## src/rtl/note_select.sv

```systemverilog
// PS/2 set-2 keyboard front end: parses make/break codes, tracks up to two held
// note keys, and emits rate-limited note-change pulses to the physics block.
module note_select #(
  parameter int unsigned MIN_GAP = 65000
) (
  input  logic       clock,
  input  logic       reset,
  input  logic [7:0] scan_code,
  input  logic       scan_valid,
  output logic [4:0] freq_id1,
  output logic [4:0] freq_id2,
  output logic       new_f,
  output logic [1:0] key_count
);

  typedef enum logic [1:0] {
    IDLE,
    BRK,
    EXT,
    EXT_BRK
  } parse_t;

  localparam logic [4:0]  NONE     = 5'd31;
  localparam logic [7:0]  CODE_BRK = 8'hF0;
  localparam logic [7:0]  CODE_EXT = 8'hE0;
  localparam logic [16:0] GAP_LOAD = 17'(MIN_GAP - 1);

  function automatic logic [4:0] map_code(input logic [7:0] code);
    case (code)
      8'h1A: map_code = 5'd0;
      8'h1B: map_code = 5'd1;
      8'h22: map_code = 5'd2;
      8'h23: map_code = 5'd3;
      8'h21: map_code = 5'd4;
      8'h2A: map_code = 5'd5;
      8'h34: map_code = 5'd6;
      8'h32: map_code = 5'd7;
      8'h33: map_code = 5'd8;
      8'h31: map_code = 5'd9;
      8'h3B: map_code = 5'd10;
      8'h3A: map_code = 5'd11;
      8'h41: map_code = 5'd12;
      8'h15: map_code = 5'd13;
      8'h1E: map_code = 5'd14;
      8'h1D: map_code = 5'd15;
      8'h26: map_code = 5'd16;
      8'h24: map_code = 5'd17;
      8'h2D: map_code = 5'd18;
      8'h2E: map_code = 5'd19;
      8'h2C: map_code = 5'd20;
      8'h36: map_code = 5'd21;
      8'h35: map_code = 5'd22;
      8'h3D: map_code = 5'd23;
      8'h3C: map_code = 5'd24;
      default: map_code = NONE;
    endcase
  endfunction

  parse_t      state, state_nx;
  logic [4:0]  slot1, slot2, slot1_nx, slot2_nx;
  logic [4:0]  key_id;
  logic        make_ev, brk_ev;
  logic        pending;
  logic [16:0] gap_cnt;
  logic        emit_edge, slot_change, pulse;

  assign key_id = map_code(scan_code);

  // NOTE: every output of this block gets a default first, so no path can infer a latch.
  always_comb begin
    state_nx = state;
    make_ev  = 1'b0;
    brk_ev   = 1'b0;
    if (scan_valid) begin
      case (state)
        IDLE: begin
          if (scan_code == CODE_BRK)      state_nx = BRK;
          else if (scan_code == CODE_EXT) state_nx = EXT;
          else                            make_ev  = (key_id != NONE);
        end
        BRK: begin
          brk_ev   = (key_id != NONE);
          state_nx = IDLE;
        end
        EXT:     state_nx = (scan_code == CODE_BRK) ? EXT_BRK : IDLE;
        EXT_BRK: state_nx = IDLE;
        default: state_nx = IDLE;
      endcase
    end
  end

  // Slot bookkeeping keeps slot1 filled first and compacts slot2 down on release.
  always_comb begin
    slot1_nx = slot1;
    slot2_nx = slot2;
    if (make_ev && key_id != slot1 && key_id != slot2) begin
      if (slot1 == NONE)      slot1_nx = key_id;
      else if (slot2 == NONE) slot2_nx = key_id;
    end
    if (brk_ev) begin
      if (key_id == slot1) begin
        slot1_nx = slot2;
        slot2_nx = NONE;
      end else if (key_id == slot2) begin
        slot2_nx = NONE;
      end
    end
  end

  assign slot_change = (slot1_nx != slot1) || (slot2_nx != slot2);
  // The !new_f term only matters for MIN_GAP=1, where it keeps pulses non-adjacent.
  assign emit_edge   = pending && (gap_cnt == 17'd0) && !new_f;
  assign pulse       = emit_edge && ((slot1 != freq_id1) || (slot2 != freq_id2));

  always_ff @(posedge clock or posedge reset) begin
    if (reset) begin
      state     <= IDLE;
      slot1     <= NONE;
      slot2     <= NONE;
      key_count <= 2'd0;
      pending   <= 1'b0;
      gap_cnt   <= 17'd0;
      freq_id1  <= NONE;
      freq_id2  <= NONE;
      new_f     <= 1'b0;
    end else begin
      // NOTE: non-blocking assignments so every register samples pre-edge values.
      state     <= state_nx;
      slot1     <= slot1_nx;
      slot2     <= slot2_nx;
      key_count <= 2'((slot1_nx != NONE) + (slot2_nx != NONE));
      new_f     <= pulse;
      if (pulse) begin
        freq_id1 <= slot1;
        freq_id2 <= slot2;
      end
      // A slot change on the emit edge re-arms pending so it goes out after the gap.
      if (slot_change)    pending <= 1'b1;
      else if (emit_edge) pending <= 1'b0;
      if (pulse)                   gap_cnt <= GAP_LOAD;
      else if (gap_cnt != 17'd0)   gap_cnt <= gap_cnt - 17'd1;
    end
  end

endmodule

```

## config.mk

```make
export PLATFORM = ihp-sg13g2
export DESIGN_NAME = note_select
export DESIGN_NICKNAME = d
export VERILOG_FILES = /design/src/rtl/note_select.sv
export SDC_FILE = /design/constraint.sdc
export NUM_CORES = 1
export LEC_CHECK = 0
export ABC_AREA = 1
export BUFFER_PORTS_ARGS = -buffer_cell sg13g2_buf_2
export CAP_MARGIN = 10
export CORE_UTILIZATION = 35
export DETAILED_ROUTE_END_ITERATION = 8
export GPL_ROUTABILITY_DRIVEN = 0
export PLACE_DENSITY_LB_ADDON = 0.1
export SLEW_MARGIN = 20
export SYNTH_ARGS = -nofsm -noshare
export SYNTH_HDL_FRONTEND = slang
export SYNTH_SLANG_ARGS = --single-unit
export TNS_END_PERCENT = 100
```

## constraint.sdc

```tcl
create_clock -name clock -period 2.1 [get_ports clock]
set_clock_uncertainty 0.1 [all_clocks]
set_input_delay 0.21 -clock clock [delete_from_list [all_inputs] [get_ports clock]]
set_output_delay 0.21 -clock clock [all_outputs]
set_load 0.05 [all_outputs]
```

# Word level (Yosys, flattened, before mapping)
# Cells that the tools add are included.
# word_totals
ff_bits,43
input_bits,11
output_inout_bits,13
wordCells,95
# op_classes
addsub,2
eq_ne,44
n_mux,25
reduce_logical,15
# ops
operator,count
equality test 8 x 6 -> 1 bit (second input constant),19
case mux 5 bit (25 select lines),1
two-way mux 5 bit,10
equality test 8 x 5 -> 1 bit (second input constant),5
two-way mux 17 bit,2
inequality test 5 bit,6
logical NOT 17 bit,1
nonzero test 17 bit,1
subtractor 17 x 1 -> 17 bit (second input constant),1
equality test 8 bit (second input constant),2
inequality test 5 bit (second input constant),3
equality test 5 bit,2
equality test 5 bit (second input constant),2
equality test 8 x 7 -> 1 bit (second input constant),1
two-way mux 1 bit,8
two-way mux 2 bit,3
case mux 2 bit (3 select lines),1
logical AND 1 bit,5
equality test 2 bit (second input constant),2
nonzero test 2 bit,2
inequality test 3 bit (second input constant),1
adder 1 x 1 -> 2 bit,1
equality test 2 x 1 -> 1 bit (second input constant),1
logical NOT 2 bit,1
4 further kinds,5

# Longest topological paths before layout
# Gate-level depths: netlist (run 1).
# logic_depth
word_depth,16
ltp_mapped,25

# Worst setup path after synthesis (run 1)
# No wires, ideal clock.
# synth_path
path_type,flip-flop to flip-flop
startpoint,reg gap_cnt[0]
endpoint,reg gap_cnt[6]
arrival_ns,1.751
required_time_ns,1.873
path_slack_ns,0.122
stages_incl_launch_ff,21
cell_sequence,dfrbpq_1 > nor3_2 > nand3b_1 > nor2_1 > nand2_1 > nor2_2 > nand2b_2 > nor2_2 > nand2b_2 > nor2_2 > nand2_2 > nor2_2 > nand2b_2 > nor2_2 > nand3_1 > inv_1 > nand2_2 > nand2b_2 > inv_4 > nor3_2 > xnor2_1
# synth_between
elab_chain_len,5
# synth_rtl
element,line_no,text
"start, declared",64,logic [16:0] gap_cnt;
"start signal, assigned",141,else if (gap_cnt != 17'd0) gap_cnt <= gap_cnt - 17'd1;
"parallel branches: the longest is 5 deep, another holds subtractor 17 x 1 -> 17 bit",--,
# Several ways; the timed one is not identified. The select of a mux whose other input is x is not followed.
# A chain may end at the register's enable or synchronous reset.

# Worst setup path after layout (run 1)
# layout_path
startpoint,reg gap_cnt[0]
endpoint,reg gap_cnt[13]
# The elaborated chain is that of the path after synthesis.

==> key figures, run 1 <==
Worst setup path
  • Slowest CP cell: dfrbpq_2
  • Most common cell on crit path: buf_1
  • Crit-path max cell delay: about 0.20 ns
  • Setup crit start kind: register
  • Bufs and invs on worst path: 13
  • Critical Path Fanout Max: 3
  • Crit end category: register
  • Critical path required time: approximately 2.1 ns
  • Critical setup path kind: reg2reg
  • CP top delay family: simple AND/OR/NAND/NOR gates
  • Worst EP arrival: roughly 2.2 ns

Synthesis
  • Avg Inst Size Synth: 12.56 µm²
  • Main combinational cell family by area after synthesis: simple AND/OR/NAND/NOR gates
  • Portion of netlist area occupied by mux cells: 0
  • Compound-Gate Fraction of Synth Area: 0.09315
  • Ranking of synthesized cells by area: dfrbpq_1 41%, nand2_1 14%, nor2_1 7.5%
  • Post-synth cell types: 28
  • Area share of xor/xnor cells in the synthesized design: 0.03657
  • Register area share after synthesis: 0.4082
  • Simple-Gate Fraction of Synth Area: 0.3850
  • Synth top area share: 0.4082
  • Synthesized net count: 422
  • Mapped cell area: between 0.005 and 0.006 mm²
  • Post-Syn Instances: 411
  • Largest area contributor in the netlist: dfrbpq_1
  • Synth warn: 1
  • Yosys reg bits: 43

Drt
  • Antenna-violating nets left: 0
  • Router iterations before antenna repair: 4
  • Drt first-iter violations: 240
  • WL Metal4: approximately 350 µm
  • DRT Metal2 WL: 6.637 mm
  • Detailed Route WL: approximately 12 mm
  • Routed wl Metal3: roughly 5 mm
  • Routed vias/inst: ~5.3
  • Average wire per standard cell: a little under 20 µm
  • Vias after detailed routing: around 3,300
  • Post-route DRC: 0

STA
  • Final hold violations: 0
  • Hold slack: 0.06691 ns
  • Max-slew violations: 0
  • Worst setup margin: -0.07750 ns
  • Worst-Margin Slew: approximately 0.27 ns
  • Tcrit/Tclk final: 1.037
  • Period minus WS final: ~2.2 ns
  • Relative slew margins: 0.8921
  • Max-fanout violation count: 0
  • Maximum clock rate: between 400 and 500 MHz
  • Final setup fails: 8
  • Unrepaired setup endpoints after global routing: true

Clocking
  • Reg clk slew, reported paths: about 0.05 ns
  • Clock Sinks: 43
  • CTS Hold Bufs: 0
  • Clk buf depth: 2
  • Latest clock arrival within the worst-skew pair: about 0.23 ns
  • H-tree depth: 3
  • Num CTS Buffers: 9
  • CTS tree: built
  • CTS root buf: buf_4

GRT
  • All-Layer GR Usage: 0.06450
  • Initial antenna violation count: 0
  • First-pass GRT wire length: 18.22 mm
  • Vias in the first global route: roughly 3,000
  • Global route total overflow: 0
  • Largest net degree at the start of global routing: 9

Worst hold path
  • Hold Path Class: in2reg

Floorplanning
  • Tap Count: 0
  • Rows: 31
  • Die area: ~0.024 mm²
  • Die H: between 150 and 200 µm
  • Initial core utilization: 0.3641
  • Io pins: 24
  • Die W: ~160 µm
  • Area of the core: 0.01417 mm²

Finish
  • Nets: 627
  • Commonest non-fill, non-tap cell in the layout: buf_1
  • Layout area overhead: 40.61%
  • Share of post-route cells with drive strength above 1: 0.2666
  • Commonest cells after routing, fill and taps aside: 155 x buf_1, 58 x inv_1, 55 x nand2_1
  • Fin cells: around 620
  • ANT cells: 0
  • Final Core Density: 0.5119

Job
  • Max_cap viols: 0

Power and ir drop
  • Max VDD drop: roughly 6.9 mV
  • Total power: between 2000 and 2500 µW
  • Pleak: around 0.47 µW
  • Pwr dens: 322.2 mW/mm²

Outcome
  • Failing checks: negative setup slack
  • Run status: complete, but fails checks

Placed design
  • Placed cell count: 528
  • Port bufs: 23
  • Post-detail-place hpwl: between 8 and 9 mm
  • DP Worst Slack: -0.3056 ns
layout make-up:
| cell class | count | area [µm²] |
|---|---|---|
| clock buffer | 9 | 130.6 |
| clock inverter | 5 | 27.22 |
| fill | 887 | 6918 |
| inverter | 64 | 386.5 |
| multi-input combinational | 301 | 2954 |
| sequential | 43 | 2112 |
| timing repair buffer | 197 | 1646 |
path summary, 6_finish.rpt:
check	startpoint	end	slack (ns)	depth (start not counted)
worst max-delay path	gap_cnt[0]	gap_cnt[13]	-0.08	25
worst min-delay path	scan_valid	state[1]	0.07	3
worst max register to register	gap_cnt[0]	gap_cnt[13]	-0.08	25
worst min register to register	gap_cnt[4]	gap_cnt[4]	0.18	1
max in group asynchronous	reset	gap_cnt[4]	1.21	4
min in group asynchronous	reset	freq_id1[1]	0.21	2
kinds of logic after synthesis:
group	after synthesis
compound gates	50
xor+xnor	13
buf+inv	67
flops	43
simple gates	238
tightest hold or removal path: cells and delay by family:
kind | cells | cell delay [ns]
buf+inv | 1 | 0.07
simple gates | 1 | 0.05
compound gates | 1 | 0.04
flip-flops by register name, indices dropped and copies added (netlist names):
name	flops
gap_cnt	17
freq_id1	5
freq_id2	5
slot1	5
slot2	5
key_count	2
state	2
new_f	1
pending	1
where the power goes:
part / switching, µW / internal, µW
clock network: 195 / 165
logic: 399 / 274
registers: 105 / 1200
total: 699 / 1640
repair_timing:
action                                 in CTS  in global routing
endpoints found under the hold margin       0                  0
setup endpoints to repair                  16                 33
resized for setup                          11                108
setup buffers                              34                 50
pin swaps                                  13                 54
synth_stat cells (all sizes together):
cell type	count
a21o	2
a21oi	17
a221oi	1
a22oi	5
and2	3
and3	1
buf	3
dfrbpq	43
inv	64
nand2	102
nand2b	8
nand3	27
nand3b	1
nand4	4
nor2	62
nor2b	13
nor3	14
nor4	3
o21ai	25
xnor2	10
xor2	3
metal layers:
layer	up-vias	track usage	share of wire
Metal2	1430	0.1593	0.55
Metal4	0	0	0.029
Metal5	-	0	0
Metal3	77	0.1046	0.42
Metal1	1749	-	-
metrics by stage:
| step | instance area (µm²) | TNS (ns) |
|---|---|---|
| 2_1_floorplan | 5160 | 0 |
| 6_report | 7256 | -0.2385 |
| 5_1_grt | 7256 | -4.426 |
| 3_3_place_gp | 6033 | -1.156 |
| 3_5_place_dp | 6033 | -1.336 |
| 4_1_cts | 6470 | -0.02898 |
Note: power is estimated with default switching activity, not from simulation.
==> inputs of run 2 (changes only) <==
--- a/config.mk
+++ b/config.mk
@@ -8,9 +8,11 @@
 export ABC_AREA = 1
 export BUFFER_PORTS_ARGS = -buffer_cell sg13g2_buf_2
 export CAP_MARGIN = 10
+export CORE_MARGIN = 35
 export CORE_UTILIZATION = 35
 export DETAILED_ROUTE_END_ITERATION = 8
 export GPL_ROUTABILITY_DRIVEN = 0
+export HOLD_SLACK_MARGIN = 0.03
 export PLACE_DENSITY_LB_ADDON = 0.1
 export SLEW_MARGIN = 20
 export SYNTH_ARGS = -nofsm -noshare
==> key figures, run 2 (synthesis results as in run 1) <==
Finish
  • Commonest non-fill, non-tap cell in the layout: buf_1
  • ANT cells: 0
  • Max FFs per register: 17
  • FF/Latch Area: between 0.002 and 0.0025 mm²
  • Final Instance Area: ~0.0065 mm²
  • Fin cells: between 500 and 600
  • Share of post-route cells with drive strength above 1: 0.1968
  • Multi-input logic area: roughly 0.0028 mm²
  • Commonest cells after routing, fill and taps aside: 104 x buf_1, 82 x nand2_1, 67 x inv_1
  • Biggest register: gap_cnt
  • Nets: between 500 and 600
  • Layout area overhead: 25.81%
  • Fillers: 916

STA
  • Unrepaired setup endpoints after global routing: true
  • Period minus WS final: around 2.0 ns
  • Max-fanout violation count: 0
  • Final setup fails: 0
  • Tcrit/Tclk final: 0.9722
  • Maximum clock rate: 489.8 MHz
  • Worst-Margin Slew: 0.2932 ns
  • Relative slew margins: 0.8831
  • Final hold violations: 0
  • Max-slew violations: 0

Clocking
  • CTS root buf: buf_4
  • CTS tree: built
  • Reg clk slew, reported paths: 0.05 ns
  • Num CTS Buffers: 9
  • Clk buf depth: 2
  • H-tree depth: 3
  • Latest clock arrival within the worst-skew pair: around 0.23 ns
  • Clock Sinks: 43
  • CTS Hold Bufs: 0

Power and ir drop
  • Pleak: approximately 0.50 µW
  • Power share of the combinational group: 0.272
  • Net Switching: slightly below 700 µW
  • Pwr dens: around 350 mW/mm²
  • Total power: 2287 µW
  • Reg power frac: 0.568
  • Sw Ratio: 0.2951
  • Pint: roughly 1600 µW
  • Clock share of power: 0.160
  • Max VDD drop: between 5 and 6 mV

Outcome
  • Run status: complete, no violations

Drt
  • Drt first-iter violations: between 80 and 90
  • DRT Metal2 WL: slightly below 6 mm
  • WL Metal4: slightly above 200 µm
  • Router iterations before antenna repair: 4
  • Post-route DRC: 0
  • Vias after detailed routing: just under 3,000
  • Antenna-violating nets left: 0
  • Detailed Route WL: 10.95 mm
  • Routed wl Metal3: approximately 4.8 mm
  • Routed vias/inst: ~5.3
  • Average wire per standard cell: 19.58 µm

GRT
  • Initial antenna violation count: 0
  • All-Layer GR Usage: 0.04021
  • First-pass GRT wire length: between 15 and 20 mm
  • Largest net degree at the start of global routing: 9
  • Vias in the first global route: about 3,000
  • Global route total overflow: 0

Floorplanning
  • Die W: 191.4 µm
  • Area of the core: 0.01417 mm²
  • Initial core utilization: 0.3641
  • Rows: 31
  • Die H: 191.4 µm
  • Die area: 0.03664 mm²
  • Tap Count: 0
  • Io pins: 24

Worst setup path
  • Critical setup path kind: reg2reg
  • R2R depth: 21
  • Critical Path Fanout Max: 3
  • Crit end category: register
  • Critical path required time: roughly 2.1 ns
  • Worst EP arrival: 2.05 ns
  • Setup crit start kind: register

Placed design
  • Placed cell count: ~530
  • Port bufs: 23
  • Post-detail-place hpwl: around 8.7 mm
  • Area after DPL: approximately 0.006 mm²

Worst hold path
  • Hold Path Class: in2reg
  • Hold path depth: 3

Job
  • Max_cap viols: 0
run 2: cell count changes in the layout (fill, tap and decap cells not counted), sizes merged:
| cell | change |
|---|---|
| buf | -60 |
run 2: area by class of cell:
class	count	share of cell area
multi-input cells	301	0.4332
clock buffers	9	0.02012
repair buffers	137	0.1624
inverters	64	0.05478
flip-flops and latches	43	0.3253
clock inverters	5	0.004192
run 2: path summary, 6_finish.rpt:
path	slack, ns	startpoint	to
worst min register to register	0.18	gap_cnt[0]	gap_cnt[0]
worst max register to register	0.06	gap_cnt[1]	pending
worst max-delay path	0.06	gap_cnt[1]	pending
max in group asynchronous	1.12	reset	key_count[0]
worst min-delay path	0.07	scan_valid	state[1]
min in group asynchronous	0.20	reset	freq_id1[1]
run 2: worst max-delay path, stage by stage, from the launching register on:
cell	delay, ns
dfrbpq_2	0.20
nor3_2	0.10
nand3b_1	0.13
nor2_1	0.10
nand2_2	0.07
nor2_2	0.07
nand2b_2	0.07
nor2_2	0.08
nand2b_2	0.07
nor2_2	0.06
nand2_2	0.06
nor2_2	0.07
nand2b_2	0.08
nor2_2	0.07
nand3_1	0.12
buf_2	0.12
nand2_2	0.03
nand4_1	0.08
nor2_1	0.08
nand3_1	0.07
nor2_1	0.07
nand2_1	0.05
run 2: metal layers:
metal / track usage / vias up / share of wire
Metal1: - / 1631 / -
Metal2: 0.09642 / 1280 / 0.54
Metal3: 0.06727 / 40 / 0.44
Metal4: 0 / 0 / 0.019
Metal5: 0 / - / 0
run 2: per-stage QoR:
step / utilization / hold WS [ns] / setup WS [ns] / TNS (ns)
finish: 0.4580 / 0.07175 / 0.05838 / 0
detailed placement: 0.4249 / 0.1749 / -0.1949 / -0.7714
CTS: 0.4371 / 0.06000 / 0.02173 / 0
global route: 0.4580 / 0.05960 / -0.1203 / -1.127
global placement: 0.4249 / 0.1776 / -0.2088 / -0.8901
floorplan: - / 0.1583 / 0.1217 / 0
run 2: power groups by stage:
| stage | Sequential (µW) | Clock, µW | Combinational [µW] |
|---|---|---|---|
| CTS | 1300 | 379 | 579 |
| floorplan | 1290 | 0 | 367 |
| finish | 1300 | 367 | 621 |
| global route | 1310 | 413 | 701 |
| global placement | 1310 | 0 | 581 |
| detailed placement | 1310 | 0 | 577 |
run 2: timing repair:
| action | in CTS | in global routing |
|---|---|---|
| pin swaps | 0 | 19 |
| setup buffers | 2 | 19 |
| resized for setup | 0 | 48 |
| setup endpoints to repair | 10 | 28 |
==> inputs of run 3 (changes only) <==
--- a/config.mk
+++ b/config.mk
@@ -6,7 +6,7 @@
 export NUM_CORES = 1
 export LEC_CHECK = 0
 export ABC_AREA = 1
-export BUFFER_PORTS_ARGS = -buffer_cell sg13g2_buf_2
+export BUFFER_PORTS_ARGS = -buffer_cell sg13g2_buf_1
 export CAP_MARGIN = 10
 export CORE_MARGIN = 35
 export CORE_UTILIZATION = 35
==> key figures, run 3 (synthesis results as in run 1) <==
Placed design
  • DP Worst Slack: -0.2284 ns
  • Port bufs: 23
  • Area after DPL: around 0.0060 mm²
  • Post-detail-place hpwl: slightly below 9 mm

STA
  • Setup Total Neg Slack: 0 ns
  • Worst-Margin Slew: 0.2978 ns
  • Final hold violations: 0
  • Relative slew margins: 0.8812
  • Hold slack: 0.08093 ns
  • Tcrit/Tclk final: 0.9746
  • Maximum clock rate: 488.6 MHz
  • Period minus WS final: 2.047 ns
  • Unrepaired setup endpoints after global routing: true
  • Final setup fails: 0
  • Worst setup margin: about 0.053 ns
  • Max-slew violations: 0
  • Max-fanout violation count: 0

Finish
  • Multi-input logic area: 0.002859 mm²
  • Commonest cells after routing, fill and taps aside: 138 x buf_1, 78 x nand2_1, 62 x inv_1
  • Fillers: roughly 920
  • Biggest register: gap_cnt
  • Final Core Density: 0.4720
  • Max FFs per register: 17
  • ANT cells: 0
  • Layout area overhead: 29.64%
  • Commonest non-fill, non-tap cell in the layout: buf_1
  • Final Instance Area: between 0.006 and 0.007 mm²
  • Share of post-route cells with drive strength above 1: 0.1920
  • FF/Latch Area: between 0.002 and 0.0025 mm²
  • Nets: about 590

Worst setup path
  • Setup crit start kind: register
  • R2R depth: 21
  • Critical path required time: about 2.1 ns
  • Crit end category: register
  • Bufs and invs on worst path: 3
  • Slowest CP cell: dfrbpq_2
  • Reg2reg end: gap_cnt[6]
  • Worst r2r src: gap_cnt[1]
  • CP top delay family: simple AND/OR/NAND/NOR gates
  • CP cell instances: nor3_2 > nand3b_1 > nor2_1 > nand2_2 > nor2_2 > nand2b_2 > nor2_2 > nand2b_2 > nor2_2 > nand2_2 > nor2_2 > nand2b_2 > nor2_2 > nand3_1 > inv_1 > nand2_2 > nand2b_2 > inv_4 > buf_8 > nor3_2 > xnor2_1
  • Crit-path max cell delay: roughly 0.20 ns
  • Worst EP arrival: ~2.1 ns
  • Crit path depth: 21
  • Most common cell on crit path: nor2_2
  • Critical setup path kind: reg2reg
  • Critical Path Fanout Max: 5
  • Register-to-register setup slack: between 0.05 and 0.06 ns

Drt
  • Detailed Route WL: 11.31 mm
  • Average wire per standard cell: 19.57 µm
  • Drt first-iter violations: roughly 110
  • Vias after detailed routing: between 3,000 and 4,000
  • Post-route DRC: 0
  • Router iterations before antenna repair: 4
  • Routed vias/inst: 5.317
  • Antenna-violating nets left: 0

Floorplanning
  • Area of the core: about 0.014 mm²
  • Io pins: 24
  • Die H: between 150 and 200 µm
  • Initial core utilization: 0.3641
  • Tap Count: 0
  • Die area: roughly 0.037 mm²
  • Die W: ~190 µm
  • Rows: 31

Clocking
  • H-tree depth: 3
  • CTS Hold Bufs: 0
  • Num CTS Buffers: 9
  • Reg clk slew, reported paths: approximately 0.050 ns
  • Clock Sinks: 43
  • Latest clock arrival within the worst-skew pair: 0.23 ns
  • CTS tree: built
  • Clk buf depth: 2
  • CTS root buf: buf_4

GRT
  • First-pass GRT wire length: between 15 and 20 mm
  • Initial antenna violation count: 0
  • Global route total overflow: 0
  • Vias in the first global route: approximately 3,000
  • All-Layer GR Usage: 0.04023
  • Largest net degree at the start of global routing: 9

Worst hold path
  • Hold path depth: 3
  • Hold Path Class: in2reg
  • Worst hold path endpoint: state[1]
  • Hold Path Origin: scan_valid

Outcome
  • Run status: complete, no violations

Power and ir drop
  • Pleak: between 0.4 and 0.5 µW
  • Pwr dens: roughly 340 mW/mm²
  • Max VDD drop: 4.829 mV

Job
  • Max_cap viols: 0
[run 3: cell types whose count changed in the layout (fill, tap and decap cells not counted), sizes merged]
cell and change:
buf +19
[run 3: power breakdown]
group | switching [µW] | internal [µW]
registers | 106 | 1200
logic | 371 | 244
clock network | 193 | 165
[run 3: layout make-up]
type	count	share of cell area
clock buffer	9	0.01953
sequential	43	0.3157
multi-input combinational	301	0.4274
inverter	64	0.05452
clock inverter	5	0.004068
timing repair buffer	156	0.1787
[run 3: what timing repair did]
action,CTS,global route
endpoints found under the hold margin,0,0
setup endpoints to repair,0,28
resized for setup,0,73
setup buffers,0,40
[run 3: worst min-delay path, cell delays in order]
cell     delay [ns]
buf_1          0.07
nand4_1        0.05
o21ai_1        0.04
[run 3: how the worst max path moves through the flow]
stage / start / end / slack (ns)
after floorplan: gap_cnt[0] / gap_cnt[6] / 0.12
after global placement: scan_code[2] / key_count[0] / -0.25
after detailed placement: scan_code[7] / key_count[0] / -0.23
after CTS: scan_code[7] / key_count[0] / 0.01
after global routing: gap_cnt[1] / gap_cnt[6] / -0.15
final: gap_cnt[1] / gap_cnt[6] / 0.05
[run 3: layer usage]
layer	global-route usage	vias up	wire (µm)
Metal1	-	1670	-
Metal4	0	4	208
Metal2	0.09167	1348	5989
Metal5	0	-	79
Metal3	0.07115	51	5032
[run 3: per-stage QoR]
stage | std cells | power [µW]
floorplan | 411 | 1660
global placement | 526 | 1878
detailed placement | 526 | 1869
CTS | 540 | 2233
global route | 578 | 2422
finish | 578 | 2279
